Note: the PDK is modified. The flow below ran on ASAP7 with modified .lib files, in which the cells' delays, pin capacitances and power were randomly rescaled. The results are therefore not those of the original ASAP7. The other PDK files (.lef, .gds, wire RC) are unchanged.

===== src/rtl/mul_pkg.sv =====
// Shared definitions for the pipelined M-extension multiplier: op encodings
// and the final result-select helper.
package mul_pkg;

  typedef enum logic [1:0] {
    MUL    = 2'b00,
    MULH   = 2'b01,
    MULHSU = 2'b10,
    MULHU  = 2'b11
  } mul_op_e;

  localparam int MAX_XLEN = 64;
  localparam int MAX_PW   = 2 * MAX_XLEN + 2;

  // The product arrives sign-extended to the widest supported size, so one
  // helper serves both XLEN values; the caller truncates to its own XLEN.
  function automatic logic [MAX_XLEN-1:0] mul_sel_result(
    input logic [MAX_PW-1:0] p,
    input mul_op_e           op,
    input logic              word,
    input int                xlen
  );
    logic [MAX_XLEN-1:0] r;
    r = '0;
    if (word) begin
      r = {{32{p[31]}}, p[31:0]};
    end else if (op == MUL) begin
      r = p[MAX_XLEN-1:0];
    end else if (xlen == 32) begin
      r = {32'b0, p[63:32]};
    end else begin
      r = p[127:64];
    end
    return r;
  endfunction

endpackage


===== src/rtl/mul_part4.sv =====
// Splits two (2*HALF+1)-bit signed operands into an unsigned low half and a
// signed high part, and forms the four cross products combinationally.
module mul_part4 #(
  parameter int HALF = 16
) (
  input  logic        [2*HALF:0]   a,
  input  logic        [2*HALF:0]   b,
  output logic        [2*HALF-1:0] ll,
  output logic signed [2*HALF+1:0] lh,
  output logic signed [2*HALF+1:0] hl,
  output logic signed [2*HALF+1:0] hh
);

  localparam int PPW = 2 * HALF + 2;

  logic [PPW-1:0] a_lo_x;
  logic [PPW-1:0] a_hi_x;
  logic [PPW-1:0] b_lo_x;
  logic [PPW-1:0] b_hi_x;

  // Every factor is pre-extended to the product width so the truncated
  // signed multiply is exact.
  assign a_lo_x = {{(HALF+2){1'b0}}, a[HALF-1:0]};
  assign b_lo_x = {{(HALF+2){1'b0}}, b[HALF-1:0]};
  assign a_hi_x = {{(HALF+1){a[2*HALF]}}, a[2*HALF:HALF]};
  assign b_hi_x = {{(HALF+1){b[2*HALF]}}, b[2*HALF:HALF]};

  assign ll = {{HALF{1'b0}}, a[HALF-1:0]} * {{HALF{1'b0}}, b[HALF-1:0]};
  assign lh = $signed(a_lo_x) * $signed(b_hi_x);
  assign hl = $signed(a_hi_x) * $signed(b_lo_x);
  assign hh = $signed(a_hi_x) * $signed(b_hi_x);

endmodule


===== src/rtl/mul_pipe.sv =====
// Three-stage elastic RISC-V multiplier (MUL/MULH/MULHSU/MULHU, MULW on RV64)
// with valid/ready on both sides, flush, and in-order tagged results.
module mul_pipe
  import mul_pkg::*;
#(
  parameter int XLEN  = 32,
  parameter int TAG_W = 5
) (
  input  logic             clk,
  input  logic             rst,
  input  logic             flush,
  input  logic             in_valid,
  output logic             in_ready,
  input  mul_op_e          in_op,
  input  logic             in_word,
  input  logic [XLEN-1:0]  in_a,
  input  logic [XLEN-1:0]  in_b,
  input  logic [TAG_W-1:0] in_tag,
  output logic             out_valid,
  input  logic             out_ready,
  output logic [XLEN-1:0]  out_res,
  output logic [TAG_W-1:0] out_tag
);

  localparam int  HALF     = XLEN / 2;
  localparam int  EW       = XLEN + 1;
  localparam int  PW       = 2 * XLEN + 2;
  localparam bit  USE_WORD = (XLEN == 64);

  logic s1_valid_reg;
  logic s2_valid_reg;
  logic s3_valid_reg;
  logic s1_acc;
  logic s2_acc;
  logic s3_acc;

  // A stage takes new data when empty or when its contents leave this cycle;
  // the chain makes in_ready combinational from out_ready.
  assign s3_acc   = !s3_valid_reg || out_ready;
  assign s2_acc   = !s2_valid_reg || s3_acc;
  assign s1_acc   = !s1_valid_reg || s2_acc;
  assign in_ready = s1_acc;

  always_ff @(posedge clk) begin
    if (rst || flush) begin
      s1_valid_reg <= 1'b0;
      s2_valid_reg <= 1'b0;
      s3_valid_reg <= 1'b0;
    end else begin
      if (s1_acc) s1_valid_reg <= in_valid;
      if (s2_acc) s2_valid_reg <= s1_valid_reg;
      if (s3_acc) s3_valid_reg <= s2_valid_reg;
    end
  end

  // ---------------- S1: operand conditioning ----------------
  logic [XLEN:0] a_ext_next;
  logic [XLEN:0] b_ext_next;
  logic          word_next;

  always_comb begin
    word_next  = USE_WORD && in_word;
    a_ext_next = {((in_op == MULH) || (in_op == MULHSU)) && in_a[XLEN-1], in_a};
    b_ext_next = {(in_op == MULH) && in_b[XLEN-1], in_b};
    if (word_next) begin
      a_ext_next = EW'($signed(in_a[31:0]));
      b_ext_next = EW'($signed(in_b[31:0]));
    end
  end

  logic [XLEN:0]      s1_a_reg;
  logic [XLEN:0]      s1_b_reg;
  mul_op_e            s1_op_reg;
  logic               s1_word_reg;
  logic [TAG_W-1:0]   s1_tag_reg;

  always_ff @(posedge clk) begin
    if (rst) begin
      s1_a_reg    <= '0;
      s1_b_reg    <= '0;
      s1_op_reg   <= MUL;
      s1_word_reg <= 1'b0;
      s1_tag_reg  <= '0;
    end else if (s1_acc && in_valid) begin
      s1_a_reg    <= a_ext_next;
      s1_b_reg    <= b_ext_next;
      s1_op_reg   <= in_op;
      s1_word_reg <= word_next;
      s1_tag_reg  <= in_tag;
    end
  end

  // ---------------- S2: partial products ----------------
  logic        [XLEN-1:0] pp_ll_next;
  logic signed [XLEN+1:0] pp_lh_next;
  logic signed [XLEN+1:0] pp_hl_next;
  logic signed [XLEN+1:0] pp_hh_next;

  mul_part4 #(
    .HALF (HALF)
  ) u_part4 (
    .a  (s1_a_reg),
    .b  (s1_b_reg),
    .ll (pp_ll_next),
    .lh (pp_lh_next),
    .hl (pp_hl_next),
    .hh (pp_hh_next)
  );

  logic        [XLEN-1:0]  s2_ll_reg;
  logic signed [XLEN+1:0]  s2_lh_reg;
  logic signed [XLEN+1:0]  s2_hl_reg;
  logic signed [XLEN+1:0]  s2_hh_reg;
  mul_op_e                 s2_op_reg;
  logic                    s2_word_reg;
  logic [TAG_W-1:0]        s2_tag_reg;

  always_ff @(posedge clk) begin
    if (rst) begin
      s2_ll_reg   <= '0;
      s2_lh_reg   <= '0;
      s2_hl_reg   <= '0;
      s2_hh_reg   <= '0;
      s2_op_reg   <= MUL;
      s2_word_reg <= 1'b0;
      s2_tag_reg  <= '0;
    end else if (s2_acc && s1_valid_reg) begin
      s2_ll_reg   <= pp_ll_next;
      s2_lh_reg   <= pp_lh_next;
      s2_hl_reg   <= pp_hl_next;
      s2_hh_reg   <= pp_hh_next;
      s2_op_reg   <= s1_op_reg;
      s2_word_reg <= s1_word_reg;
      s2_tag_reg  <= s1_tag_reg;
    end
  end

  // ---------------- S3: sum and select ----------------
  logic [PW-1:0]   prod_next;
  logic [XLEN-1:0] res_next;

  // ll is unsigned, the other partials are signed and sign-extend here.
  always_comb begin
    prod_next = PW'(s2_ll_reg)
              + (PW'(s2_lh_reg) << HALF)
              + (PW'(s2_hl_reg) << HALF)
              + (PW'(s2_hh_reg) << XLEN);
    res_next  = XLEN'(mul_sel_result(MAX_PW'($signed(prod_next)), s2_op_reg,
                                     s2_word_reg, XLEN));
  end

  logic [XLEN-1:0]  s3_res_reg;
  logic [TAG_W-1:0] s3_tag_reg;

  always_ff @(posedge clk) begin
    if (rst) begin
      s3_res_reg <= '0;
      s3_tag_reg <= '0;
    end else if (s3_acc && s2_valid_reg) begin
      s3_res_reg <= res_next;
      s3_tag_reg <= s2_tag_reg;
    end
  end

  assign out_valid = s3_valid_reg;
  assign out_res   = s3_res_reg;
  assign out_tag   = s3_tag_reg;

endmodule


===== config.mk =====
export PLATFORM = asap7
export DESIGN_NAME = mul_pipe
export DESIGN_NICKNAME = d
export VERILOG_FILES = /design/src/rtl/mul_pkg.sv /design/src/rtl/mul_part4.sv /design/src/rtl/mul_pipe.sv
export SDC_FILE = /design/constraint.sdc
export NUM_CORES = 2
export LEC_CHECK = 0
export BUFFER_PORTS_ARGS = -buffer_cell BUFx2_ASAP7_75t_R
export CAP_MARGIN = 40
export CORE_AREA = 1 1 51.7 51.9
export CORNER = TC
export DETAILED_ROUTE_END_ITERATION = 8
export DIE_AREA = 0 0 52.7 52.9
export GPL_TIMING_DRIVEN = 1
export SLEW_MARGIN = 20
export SYNTH_ARGS = -nofsm -noshare
export SYNTH_HDL_FRONTEND = slang
export SYNTH_SLANG_ARGS = --single-unit
export TC_NLDM_LIB_FILES = /design/modified/asap7sc7p5t_AO_RVT_TT_nldm_211120.lib /design/modified/asap7sc7p5t_INVBUF_RVT_TT_nldm_220122.lib /design/modified/asap7sc7p5t_OA_RVT_TT_nldm_211120.lib /design/modified/asap7sc7p5t_SIMPLE_RVT_TT_nldm_211120.lib /design/modified/asap7sc7p5t_SEQ_RVT_TT_nldm_220123.lib

===== constraint.sdc =====
# times in ps, capacitances in fF
create_clock -name clk -period 1530 [get_ports clk]
set_input_delay 229.5 -clock clk [delete_from_list [all_inputs] [get_ports clk]]
set_output_delay 229.5 -clock clk [all_outputs]
set_load 1 [all_outputs]

===== asap7_excerpts/config.mk =====
# Some lines of asap7/config.mk
# The design's config.mk overrides what is set with ?=.
export DONT_USE_CELLS          = *x1p*_ASAP7* *xp*_ASAP7*
export DONT_USE_CELLS          += SDF* ICG*
export MIN_ROUTING_LAYER       ?= M2
export MIN_CLK_ROUTING_LAYER   ?= M4
export MAX_ROUTING_LAYER       ?= M7

===== asap7_excerpts/tech.lef =====
# Some lines of asap7/lef/asap7_tech_1x_201209.lef
LAYER M2
  TYPE ROUTING ;
  DIRECTION HORIZONTAL ;
  WIDTH 0.018 ;
  PITCH 0.045 0.036 ;
END M2
LAYER M3
  TYPE ROUTING ;
  DIRECTION VERTICAL ;
  PITCH 0.036 ;
  WIDTH 0.018 ;
END M3
LAYER M4
  TYPE ROUTING ;
  DIRECTION HORIZONTAL ;
  PITCH 0.048 ;
  WIDTH 0.024 ;
END M4
LAYER M5
  TYPE ROUTING ;
  DIRECTION VERTICAL ;
  PITCH 0.048 ;
  WIDTH 0.024 ;
END M5
LAYER M6
  TYPE ROUTING ;
  DIRECTION HORIZONTAL ;
  PITCH 0.064 ;
  WIDTH 0.032 ;
END M6
LAYER M7
  TYPE ROUTING ;
  DIRECTION VERTICAL ;
  PITCH 0.064 ;
  WIDTH 0.032 ;
  TYPE ROUTING ;
  DIRECTION VERTICAL ;
END M7
# Some lines of asap7/lef/asap7sc7p5t_28_R_1x_220121a.lef
SITE asap7sc7p5t
  CLASS CORE ;
  SIZE 0.054 BY 0.270 ;
END asap7sc7p5t

===== asap7_excerpts/setRC.tcl =====
# Some lines of asap7/setRC.tcl
# kohm/um and fF/um, for estimates until the routed wires are extracted.
set_layer_rc -layer M2 -resistance 4.62311E-02 -capacitance 1.84542E-01
set_layer_rc -layer M3 -resistance 3.63251E-02 -capacitance 1.53955E-01
set_layer_rc -layer M4 -resistance 2.03083E-02 -capacitance 1.89434E-01
set_layer_rc -layer M5 -resistance 1.93005E-02 -capacitance 1.71593E-01
set_layer_rc -layer M6 -resistance 1.18619E-02 -capacitance 1.76146E-01
set_layer_rc -layer M7 -resistance 1.25311E-02 -capacitance 1.47030E-01
set_wire_rc -signal -resistance 3.23151E-02 -capacitance 1.73323E-01
set_wire_rc -clock -resistance 5.13971E-02 -capacitance 1.44549E-01

===== asap7_excerpts/modified/cells.lib =====
/* modified .lib (not the original values) */
/* An excerpt, not the whole library; the values are the modified ones that the flow read. It holds,
   for a selection of cell families, the type with the most instances after synthesis. Some cells of
   the worst setup path after synthesis are included. Some of that path's arcs have their delay
   table, with only the index points near the path's slews and loads. Where several tables fit an
   arc's edges, the slowest sets its delay; tables that set no delay on this path are left out. The
   other tables are samples, cut to their first index points. Units and nominal conditions, the same
   in each file, are given once. Everything else is left out. */
/* /design/modified/asap7sc7p5t_AO_RVT_TT_nldm_211120.lib (modified) */
library (asap7sc7p5t_AO_RVT_TT_nldm_211120) {
  delay_model : table_lookup;
  capacitive_load_unit (1,ff);
  leakage_power_unit : "1pW";
  time_unit : "1ps";
  voltage_unit : "1V";
  input_threshold_pct_fall : 50;
  input_threshold_pct_rise : 50;
  nom_voltage : 0.7;
  output_threshold_pct_fall : 50;
  output_threshold_pct_rise : 50;
  slew_lower_threshold_pct_fall : 10;
  slew_lower_threshold_pct_rise : 10;
  slew_upper_threshold_pct_fall : 90;
  slew_upper_threshold_pct_rise : 90;
  lu_table_template (delay_template_7x7_x1) {
    variable_1 : input_net_transition;
    variable_2 : total_output_net_capacitance;
  }
  cell (AO21x1_ASAP7_75t_R) {
    area : 0.08748;
    leakage_power () {
      value : 128.613;
    }
    pin (Y) {
      direction : output;
      function : "(A1 * A2) + (B)";
      timing () {
        related_pin : "A2";
        timing_sense : positive_unate;
        timing_type : combinational;
        cell_fall (delay_template_7x7_x1) {
          index_1 ("5, 10, 20");
          index_2 ("0.72, 1.44");
          values ( \
            "24.9471, 28.9289", \
            "26.8236, 30.8101", \
            "30.807, 34.7825" \
          );
        }
      }
    }
    pin (A1) {
      direction : input;
      capacitance : 0.461501;
    }
    pin (A2) {
      direction : input;
      capacitance : 0.473117;
    }
    pin (B) {
      direction : input;
      capacitance : 0.473712;
    }
  }
}
/* /design/modified/asap7sc7p5t_INVBUF_RVT_TT_nldm_220122.lib (modified) */
library (asap7sc7p5t_INVBUF_RVT_TT_nldm_211120) {
  lu_table_template (delay_template_7x7_x1) {
    variable_1 : input_net_transition;
    variable_2 : total_output_net_capacitance;
  }
  cell (BUFx2_ASAP7_75t_R) {
    area : 0.0729;
    leakage_power () {
      value : 210.096;
    }
    pin (Y) {
      direction : output;
      function : "A";
      timing () {
        related_pin : "A";
        timing_sense : positive_unate;
        timing_type : combinational;
        cell_rise (delay_template_7x7_x1) {
          index_1 ("10, 20, 40, 80, 160");
          index_2 ("2.88, 5.76, 11.52, 23.04");
          values ( \
            "39.113, 49.9504, 70.2036, 110.384", \
            "44.9064, 55.5018, 75.7502, 116.014", \
            "54.6304, 65.3363, 85.6713, 125.832", \
            "67.7389, 78.5224, 98.9667, 139.222", \
            "85.3068, 96.2669, 116.76, 157.058" \
          );
        }
      }
    }
    pin (A) {
      direction : input;
      capacitance : 0.550307;
    }
  }
  cell (INVx1_ASAP7_75t_R) {
    area : 0.04374;
    leakage_power () {
      value : 91.0627;
    }
    pin (Y) {
      direction : output;
      function : "!A";
      timing () {
        related_pin : "A";
        timing_sense : negative_unate;
        timing_type : combinational;
        cell_fall (delay_template_7x7_x1) {
          index_1 ("40, 80, 160");
          index_2 ("1.44, 2.88, 5.76");
          values ( \
            "21.0307, 29.0082, 41.3578", \
            "27.9871, 39.172, 55.6281", \
            "36.8619, 52.3513, 75.1994" \
          );
        }
      }
    }
    pin (A) {
      direction : input;
      capacitance : 0.483544;
    }
  }
}
/* /design/modified/asap7sc7p5t_OA_RVT_TT_nldm_211120.lib (modified) */
library (asap7sc7p5t_OA_RVT_TT_nldm_211120) {
  lu_table_template (delay_template_7x7_x1) {
    variable_1 : input_net_transition;
    variable_2 : total_output_net_capacitance;
  }
  cell (OA211x2_ASAP7_75t_R) {
    area : 0.11664;
    leakage_power () {
      value : 198.058;
    }
    pin (Y) {
      direction : output;
      function : "(A1 * B * C) + (A2 * B * C)";
    }
    pin (A1) {
      direction : input;
      capacitance : 0.463687;
    }
    pin (A2) {
      direction : input;
      capacitance : 0.491063;
    }
    pin (B) {
      direction : input;
      capacitance : 0.374121;
    }
    pin (C) {
      direction : input;
      capacitance : 0.384231;
    }
  }
  cell (OAI21x1_ASAP7_75t_R) {
    area : 0.11664;
    pin (Y) {
      direction : output;
      function : "(!A1 * !A2) + (!B)";
      timing () {
        related_pin : "A2";
        timing_sense : negative_unate;
        timing_type : combinational;
        cell_rise (delay_template_7x7_x1) {
          index_1 ("5, 10, 20");
          index_2 ("0.72, 1.44");
          values ( \
            "13.5352, 17.2505", \
            "15.3151, 19.0407", \
            "18.5474, 22.5434" \
          );
        }
      }
    }
    pin (A1) {
      direction : input;
      capacitance : 1.05678;
    }
    pin (A2) {
      direction : input;
      capacitance : 0.904872;
    }
    pin (B) {
      direction : input;
      capacitance : 1.18816;
    }
  }
}
/* /design/modified/asap7sc7p5t_SIMPLE_RVT_TT_nldm_211120.lib (modified) */
library (asap7sc7p5t_SIMPLE_RVT_TT_nldm_211120) {
  lu_table_template (delay_template_7x7_x1) {
    variable_1 : input_net_transition;
    variable_2 : total_output_net_capacitance;
  }
  power_lut_template (power_template_7x7_x1) {
    variable_1 : input_transition_time;
    variable_2 : total_output_net_capacitance;
  }
  cell (AND2x2_ASAP7_75t_R) {
    area : 0.08748;
    leakage_power () {
      value : 190.228;
    }
    pin (Y) {
      direction : output;
      function : "(A * B)";
      timing () {
        related_pin : "B";
        timing_sense : positive_unate;
        timing_type : combinational;
        cell_fall (delay_template_7x7_x1) {
          index_1 ("5, 10, 20");
          index_2 ("1.44, 2.88");
          values ( \
            "35.1641, 40.8889", \
            "38.2911, 44.0476", \
            "45.0891, 50.8082" \
          );
        }
      }
    }
    pin (A) {
      direction : input;
      capacitance : 0.44466;
    }
    pin (B) {
      direction : input;
      capacitance : 0.484216;
    }
  }
  cell (FAx1_ASAP7_75t_R) {
    area : 0.20412;
    leakage_power () {
      value : 341.624;
    }
    pin (CON) {
      direction : output;
      function : "(!A * !B) + (!A * !CI) + (!B * !CI)";
      timing () {
        related_pin : "B";
        timing_sense : negative_unate;
        timing_type : combinational;
        when : "(!A * CI)";
        cell_rise (delay_template_7x7_x1) {
          index_1 ("20, 40");
          index_2 ("1.44, 2.88, 5.76");
          values ( \
            "37.891, 51.8324, 79.3935", \
            "45.6145, 59.5578, 87.1836" \
          );
        }
      }
      internal_power () {
        related_pin : "CI";
        when : "(!A * B)";
        rise_power (power_template_7x7_x1) {
          index_1 ("5, 10");
          index_2 ("0.72, 1.44, 2.88");
          values ( \
            "0.187487, 0.188215, 0.188904", \
            "0.18616, 0.186801, 0.187649" \
          );
        }
      }
    }
    pin (SN) {
      direction : output;
      function : "(A * B * !CI) + (A * !B * CI) + (!A * B * CI) + (!A * !B * !CI)";
    }
    pin (A) {
      direction : input;
      capacitance : 1.90004;
    }
    pin (B) {
      direction : input;
      capacitance : 2.07658;
    }
    pin (CI) {
      direction : input;
      capacitance : 1.55424;
    }
  }
  cell (NAND2x1_ASAP7_75t_R) {
    area : 0.08748;
    leakage_power () {
      value : 100.359;
    }
    pin (Y) {
      direction : output;
      function : "(!A) + (!B)";
      timing () {
        related_pin : "A";
        timing_sense : negative_unate;
        timing_type : combinational;
        cell_rise (delay_template_7x7_x1) {
          index_1 ("5, 10, 20");
          index_2 ("0.72, 1.44, 2.88");
          values ( \
            "18.7826, 24.1478, 34.6123", \
            "21.8874, 27.4287, 37.8583", \
            "28.5088, 33.9456, 44.5045" \
          );
        }
      }
    }
    pin (A) {
      direction : input;
      capacitance : 0.871361;
    }
    pin (B) {
      direction : input;
      capacitance : 0.871491;
    }
  }
  cell (NOR2x1_ASAP7_75t_R) {
    area : 0.08748;
    leakage_power () {
      value : 99.296;
    }
    pin (Y) {
      direction : output;
      function : "(!A * !B)";
      timing () {
        related_pin : "B";
        timing_sense : negative_unate;
        timing_type : combinational;
        cell_fall (delay_template_7x7_x1) {
          index_1 ("20, 40, 80");
          index_2 ("1.44, 2.88");
          values ( \
            "22.2511, 29.8005", \
            "29.3616, 39.3064", \
            "38.9408, 52.6566" \
          );
        }
      }
      internal_power () {
        related_pin : "B";
        rise_power (power_template_7x7_x1) {
          index_1 ("5, 10, 20");
          index_2 ("0.72, 1.44");
          values ( \
            "0.369491, 0.376733", \
            "0.357777, 0.368919", \
            "0.349734, 0.355671" \
          );
        }
      }
    }
    pin (A) {
      direction : input;
      capacitance : 0.781061;
    }
    pin (B) {
      direction : input;
      capacitance : 0.7934;
    }
  }
  cell (OR2x2_ASAP7_75t_R) {
    area : 0.08748;
    leakage_power () {
      value : 159.197;
    }
    pin (Y) {
      direction : output;
      function : "(A) + (B)";
    }
    pin (A) {
      direction : input;
      capacitance : 0.425642;
    }
    pin (B) {
      direction : input;
      capacitance : 0.437442;
    }
  }
  cell (OR5x1_ASAP7_75t_R) {
    area : 0.11664;
    pin (Y) {
      direction : output;
      function : "(A) + (B) + (C) + (D) + (E)";
      timing () {
        related_pin : "D";
        timing_sense : positive_unate;
        timing_type : combinational;
        cell_fall (delay_template_7x7_x1) {
          index_1 ("10, 20");
          index_2 ("0.72, 1.44, 2.88");
          values ( \
            "61.865, 67.999, 77.7917", \
            "64.5932, 70.703, 80.5295" \
          );
        }
      }
    }
    pin (A) {
      direction : input;
      capacitance : 0.433995;
    }
    pin (B) {
      direction : input;
      capacitance : 0.39452;
    }
    pin (C) {
      direction : input;
      capacitance : 0.393125;
    }
    pin (D) {
      direction : input;
      capacitance : 0.393654;
    }
    pin (E) {
      direction : input;
      capacitance : 0.424993;
    }
  }
  cell (XNOR2x2_ASAP7_75t_R) {
    area : 0.16038;
    leakage_power () {
      value : 255.46;
    }
    pin (Y) {
      direction : output;
      function : "(A * B) + (!A * !B)";
      timing () {
        related_pin : "A";
        timing_sense : negative_unate;
        timing_type : combinational;
        when : "!B";
        cell_fall (delay_template_7x7_x1) {
          index_1 ("5, 10, 20");
          index_2 ("1.44, 2.88");
          values ( \
            "55.0254, 60.9455", \
            "57.756, 63.6745", \
            "62.8189, 68.7125" \
          );
        }
      }
    }
    pin (A) {
      direction : input;
      capacitance : 0.778124;
    }
    pin (B) {
      direction : input;
      capacitance : 0.752278;
    }
  }
}
/* /design/modified/asap7sc7p5t_SEQ_RVT_TT_nldm_220123.lib (modified) */
library (asap7sc7p5t_SEQ_RVT_TT_nldm_220123) {
  lu_table_template (delay_template_7x7) {
    variable_1 : input_net_transition;
    variable_2 : total_output_net_capacitance;
  }
  power_lut_template (passive_power_template_7x1) {
    variable_1 : input_transition_time;
  }
  cell (DFFHQNx1_ASAP7_75t_R) {
    area : 0.2916;
    leakage_power () {
      value : 441.095;
    }
    pin (QN) {
      direction : output;
      function : "IQN";
      timing () {
        related_pin : "CLK";
        timing_sense : non_unate;
        timing_type : rising_edge;
        cell_rise (delay_template_7x7) {
          index_1 ("5, 10");
          index_2 ("0.72, 1.44, 2.88");
          values ( \
            "51.5742, 56.9344, 65.6644", \
            "53.4724, 58.8387, 67.5706" \
          );
        }
      }
    }
    pin (CLK) {
      direction : input;
      capacitance : 0.356052;
      internal_power () {
        when : "(!D * !QN)";
        fall_power (passive_power_template_7x1) {
          index_1 ("5, 10");
          values ( \
            "0.52793, 0.524773" \
          );
        }
      }
    }
    pin (D) {
      direction : input;
      capacitance : 0.419117;
    }
    ff (IQN,IQNN) {
      clocked_on : "CLK";
      next_state : "!D";
    }
  }
}

# results with the modified .lib
* Cells and area after synthesis, for the excerpt's cell types *
cells by type
  library cell                   count  area (µm²)
  INVx1                          1671   73.090
  NOR2x1                         1067   93.341
  FAx1                           914    186.566
  BUFx2                          636    46.364
  XNOR2x2                        440    70.567
  NAND2x1                        308    26.944
  OR2x2                          299    26.157
  OA211x2                        253    29.510
  DFFHQNx1                       252    73.483
  AND2x2                         186    16.271
  AO21x1                         170    14.872
  OAI21x1                        44     5.132
  OR5x1                          12     1.400
  types not in the excerpt (35)  1205   155.175
  all cells                      7457   818.871

* Worst setup path after synthesis, arc by arc *
No wires, ideal clock.

start of the path
  kind = reg2reg
  clock arrival at the launching flip-flop = 0.0 ps

arc by arc
  library cell    timing arc  edges         input slew (ps)  load capacitance (fF)  cell delay (ps)  output arrival (ps)
  DFFHQNx1        CLK to QN   rise to rise  0.0              0.55                   48.4             48.4
  BUFx2           A to Y      rise to rise  17.9             5.75                   54.3             102.7
  BUFx2           A to Y      rise to rise  50.9             7.36                   74.6             177.3
  BUFx2           A to Y      rise to rise  64.3             5.72                   73.2             250.5
  BUFx2           A to Y      rise to rise  52.7             6.27                   71.3             321.8
  BUFx2           A to Y      rise to rise  56.2             6.30                   72.6             394.4
  NOR2x1          B to Y      rise to fall  56.6             1.55                   34.2             428.6
  FAx1            CI to SN    fall to rise  42.4             0.48                   48.8             477.5
  INVx1           A to Y      rise to fall  43.2             2.08                   25.2             502.7
  FAx1            B to CON    fall to rise  28.1             1.53                   41.8             544.5
  FAx1            CON to SN   rise to fall  58.7             1.00                   28.2             572.7
  OR3x1           B to Y      fall to fall  39.8             0.48                   46.2             618.9
  (+10 left out)  --          --            --               --                     --               --
  OR5x1           D to Y      fall to fall  12.2             0.91                   64.1             1115.5
  OA211x2         B to Y      fall to fall  23.8             0.46                   50.9             1166.4
  OR3x1           B to Y      fall to fall  16.0             2.40                   50.7             1217.1
  OR4x1           D to Y      fall to fall  31.2             0.42                   53.7             1270.8
  AND5x1          C to Y      fall to fall  18.0             1.77                   54.0             1324.8
  OA211x2         A1 to Y     fall to fall  30.0             1.33                   49.0             1373.8
  OA21x2          A2 to Y     fall to fall  19.9             0.90                   35.3             1409.1
  OAI21x1         A2 to Y     fall to rise  12.7             1.24                   18.9             1428.1
  AO21x1          A1 to Y     rise to rise  29.4             0.77                   28.7             1456.8
  XNOR2x2         A to Y      rise to fall  15.6             0.47                   56.7             1513.4
  AO21x1          A2 to Y     fall to fall  14.3             0.48                   27.2             1540.6
  AND2x2          B to Y      fall to fall  12.3             0.42                   35.7             1576.4

end of the path
  arrival = 1576.4 ps
  data required time = 1522.2 ps
  path slack = -54.2 ps

# results with the modified .lib
==> reports/results.ini <==
[yosys]
synth_flop_cell = DFFHQNx1
synth.top_cells.by_count = INVx1, NOR2x1, FAx1
synth_top_area_share_pct = 22.8
synthMostInstantiatedCell = INVx1
syn_avg_cell_area_sq_um = 0.110
synthAdderAreaFrac_pct = 25.3
synth_cell_types = 48
synth-xor-area-share_pct = 13.8
yosys.area_share.simple_pct = 24.9
synth_comb_area_leader = adder cells
synth_area_leaders = FAx1, NOR2x1, DFFHQNx1
synth-compound-area-share_pct = 12.1
synthesis.area_sq_um = 819
ys_seq_elements = 252
yosysSeqAreaShare_pct = 8.97
async_flop_share_pct = 0
yosys_warnings = 1
synth_fp_nets = 8448
synthCells = 7457
synth_top_area_cell = FAx1

[run_status]
status = completed

[worst_setup_path]
start_kind = flop
cp-end-kind = flop
crit_slowest_cell = DFFHQNx1
crit_path_max_fanout = 15
cpPeakStageDelay_ps = 121
crit_type = reg2reg
arrival_ps = 1598
critPathRequiredTime_ps = 1669
cp_common_cell = FAx1

[die]
ios = 116
initial_core_util_pct = 31.8
fp.dieH_microns = 52.9
num_rows = 188
die_w_microns = 52.7
die_area_sq_um = 2790
core_area_sq_um = 2570

[clock_tree]
cts.clk_slew.worst_paths_ps = 29
clk_path_buf_depth = 3
htree_levels = 1
cts_made_buffers = 17
clock_latency_ps = 154
cts_hold_buf = 0
cts_tree = done
cts_sinks = 252
cts_root_buf = BUFx16f
cts_resized = 0

[sta]
finalClockSkew_ps = 15.3
rsz0062_at_grt = no
hold_viol = 0
finalMaxSlewViolations = 0
period_share_pct = 95.4
finalSetupTns_ps = 0
period_minus_slack_ps = 1459
slew-limit-headroom_pct = 23.4
max_clock_freq_ghz = 0.685
tightest_slew_ps = 245
setup_ws_ps = 71.1
setup-violations-final = 0

[placement]
io_buffers = 114
routabilityCongestion = 0.594
dp_hpwl_microns = 15800
post-place-ws_ps = 47.4

[route]
detail-route-antenna-nets = 0
route.vias.total = 55300
totalWireLength_microns = 19200
via_per_inst = 7.26
post-route-drc-count = 0
wl_per_cell_microns = 2.52
drt_first_pass_iters = 6
drt_iter0_markers = 1478

[power]
irDropWorstVdd_v = 0.00127
p_leak_uw = 1.01
p_per_area_nw_per_um2 = 1760

[job]
maxCapViolCount = 0

[hold_path]
hold_path_class = reg2reg

[cells_and_area]
syn2layout_area_growth_pct = -0.0855
diodes = 0
drive_above_1_share_pct = 30.0
nNetsFinal = 8038

[grt]
grt_pass1_vias = 51700
grt-ovfl-total = 0
grt_max_degree = 77
grt_first_pass_wirelength_microns = 29200
grtUsageTotal_pct = 8.22

-- cell type report --
| class | instances | area [sq um] |
|---|---|---|
| Fill cell | 11800 | 1750 |
| Clock buffer | 19 | 7.32 |
| Multi-Input combinational cell | 4871 | 623 |
| Inverter | 1671 | 73.1 |
| Clock inverter | 11 | 2.68 |
| Sequential cell | 252 | 74.0 |
| Tap cell | 566 | 16.5 |
| Timing Repair Buffer | 234 | 21.5 |
-- cells by family after synthesis --
family                     after synthesis
adders and majority gates             1071
and+or+nand+nor                       2265
xor gates and xnor gates               704
AOI/OAI and AO/OA                      831
buffers and inverters                 2334
DFF                                    252
-- path summary, 6_finish.rpt --
kind | startpoint | end | slack (ps) | depth (start not counted)
hold reg to reg | out_res[4] | out_res[4] | 66 | 1
setup reg to reg | s1_b_reg[4] | s2_ll_reg[30] | 71 | 27
hold / removal | out_res[4] | out_res[4] | 66 | 1
setup / recovery | s1_b_reg[4] | s2_ll_reg[30] | 71 | 27
-- repair_timing --
| item | CTS | global route |
|---|---|---|
| hold endpoints to repair | 0 | 0 |
| endpoints found under the setup margin | 0 | 1 |
| setup buffers | 0 | 1 |
-- per-stage QoR --
stage | area [sq um] | total power, uW | std cells | hold WS (ps) | util [%]
after global placement | 806 | 1170 | 7586 | 66.5 | 31.4
final | 818 | 1440 | 7624 | 66.3 | 31.8
after detailed placement | 807 | 1180 | 7589 | 66.2 | 31.4
after CTS | 817 | 1440 | 7619 | 66.8 | 31.8
after global routing | 818 | 1500 | 7624 | 69.1 | 31.8
after floorplan | 819 | 1060 | 7457 | 60.5 | -
-- report_power, final --
group          switching, uW  internal, uW
Clock                   78.7           185
Combinational            497           447
Sequential              37.3           192
-- routing by layer --
layer	routed length [microns]	vias up	track usage, %
M7	30	-	0.0931
M6	3	6	0.00880
M5	227	9	0.565
M4	2380	189	2.70
M3	9060	3344	16.0
M2	7510	32400	20.7
M1	-	19400	-
-- cell usage in the layout, fill, tap and decap left out, drive strengths merged, types with 51 or more instances in the layout --
cell type	count
AOI21	51
FA	914
AND3	74
OR3	164
OR4	56
INV	1677
XOR2	258
AND2	188
NOR2	1067
MAJ	157
OA21	149
BUF	253
OR2	299
NAND2	309
XNOR2	446
OA211	253
DFFHQN	252
AO21	170
-- critical path: cells and delay by family, from the launching register on --
family / cells / cell delay [ps]
AOI/OAI and AO/OA: 6 / 223
xor gates and xnor gates: 2 / 146
adders and majority gates: 6 / 407
buffers and inverters: 6 / 214
DFF: 1 / 121
and+or+nand+nor: 7 / 330
No activity file was read; power rests on OpenSTA's default activity.
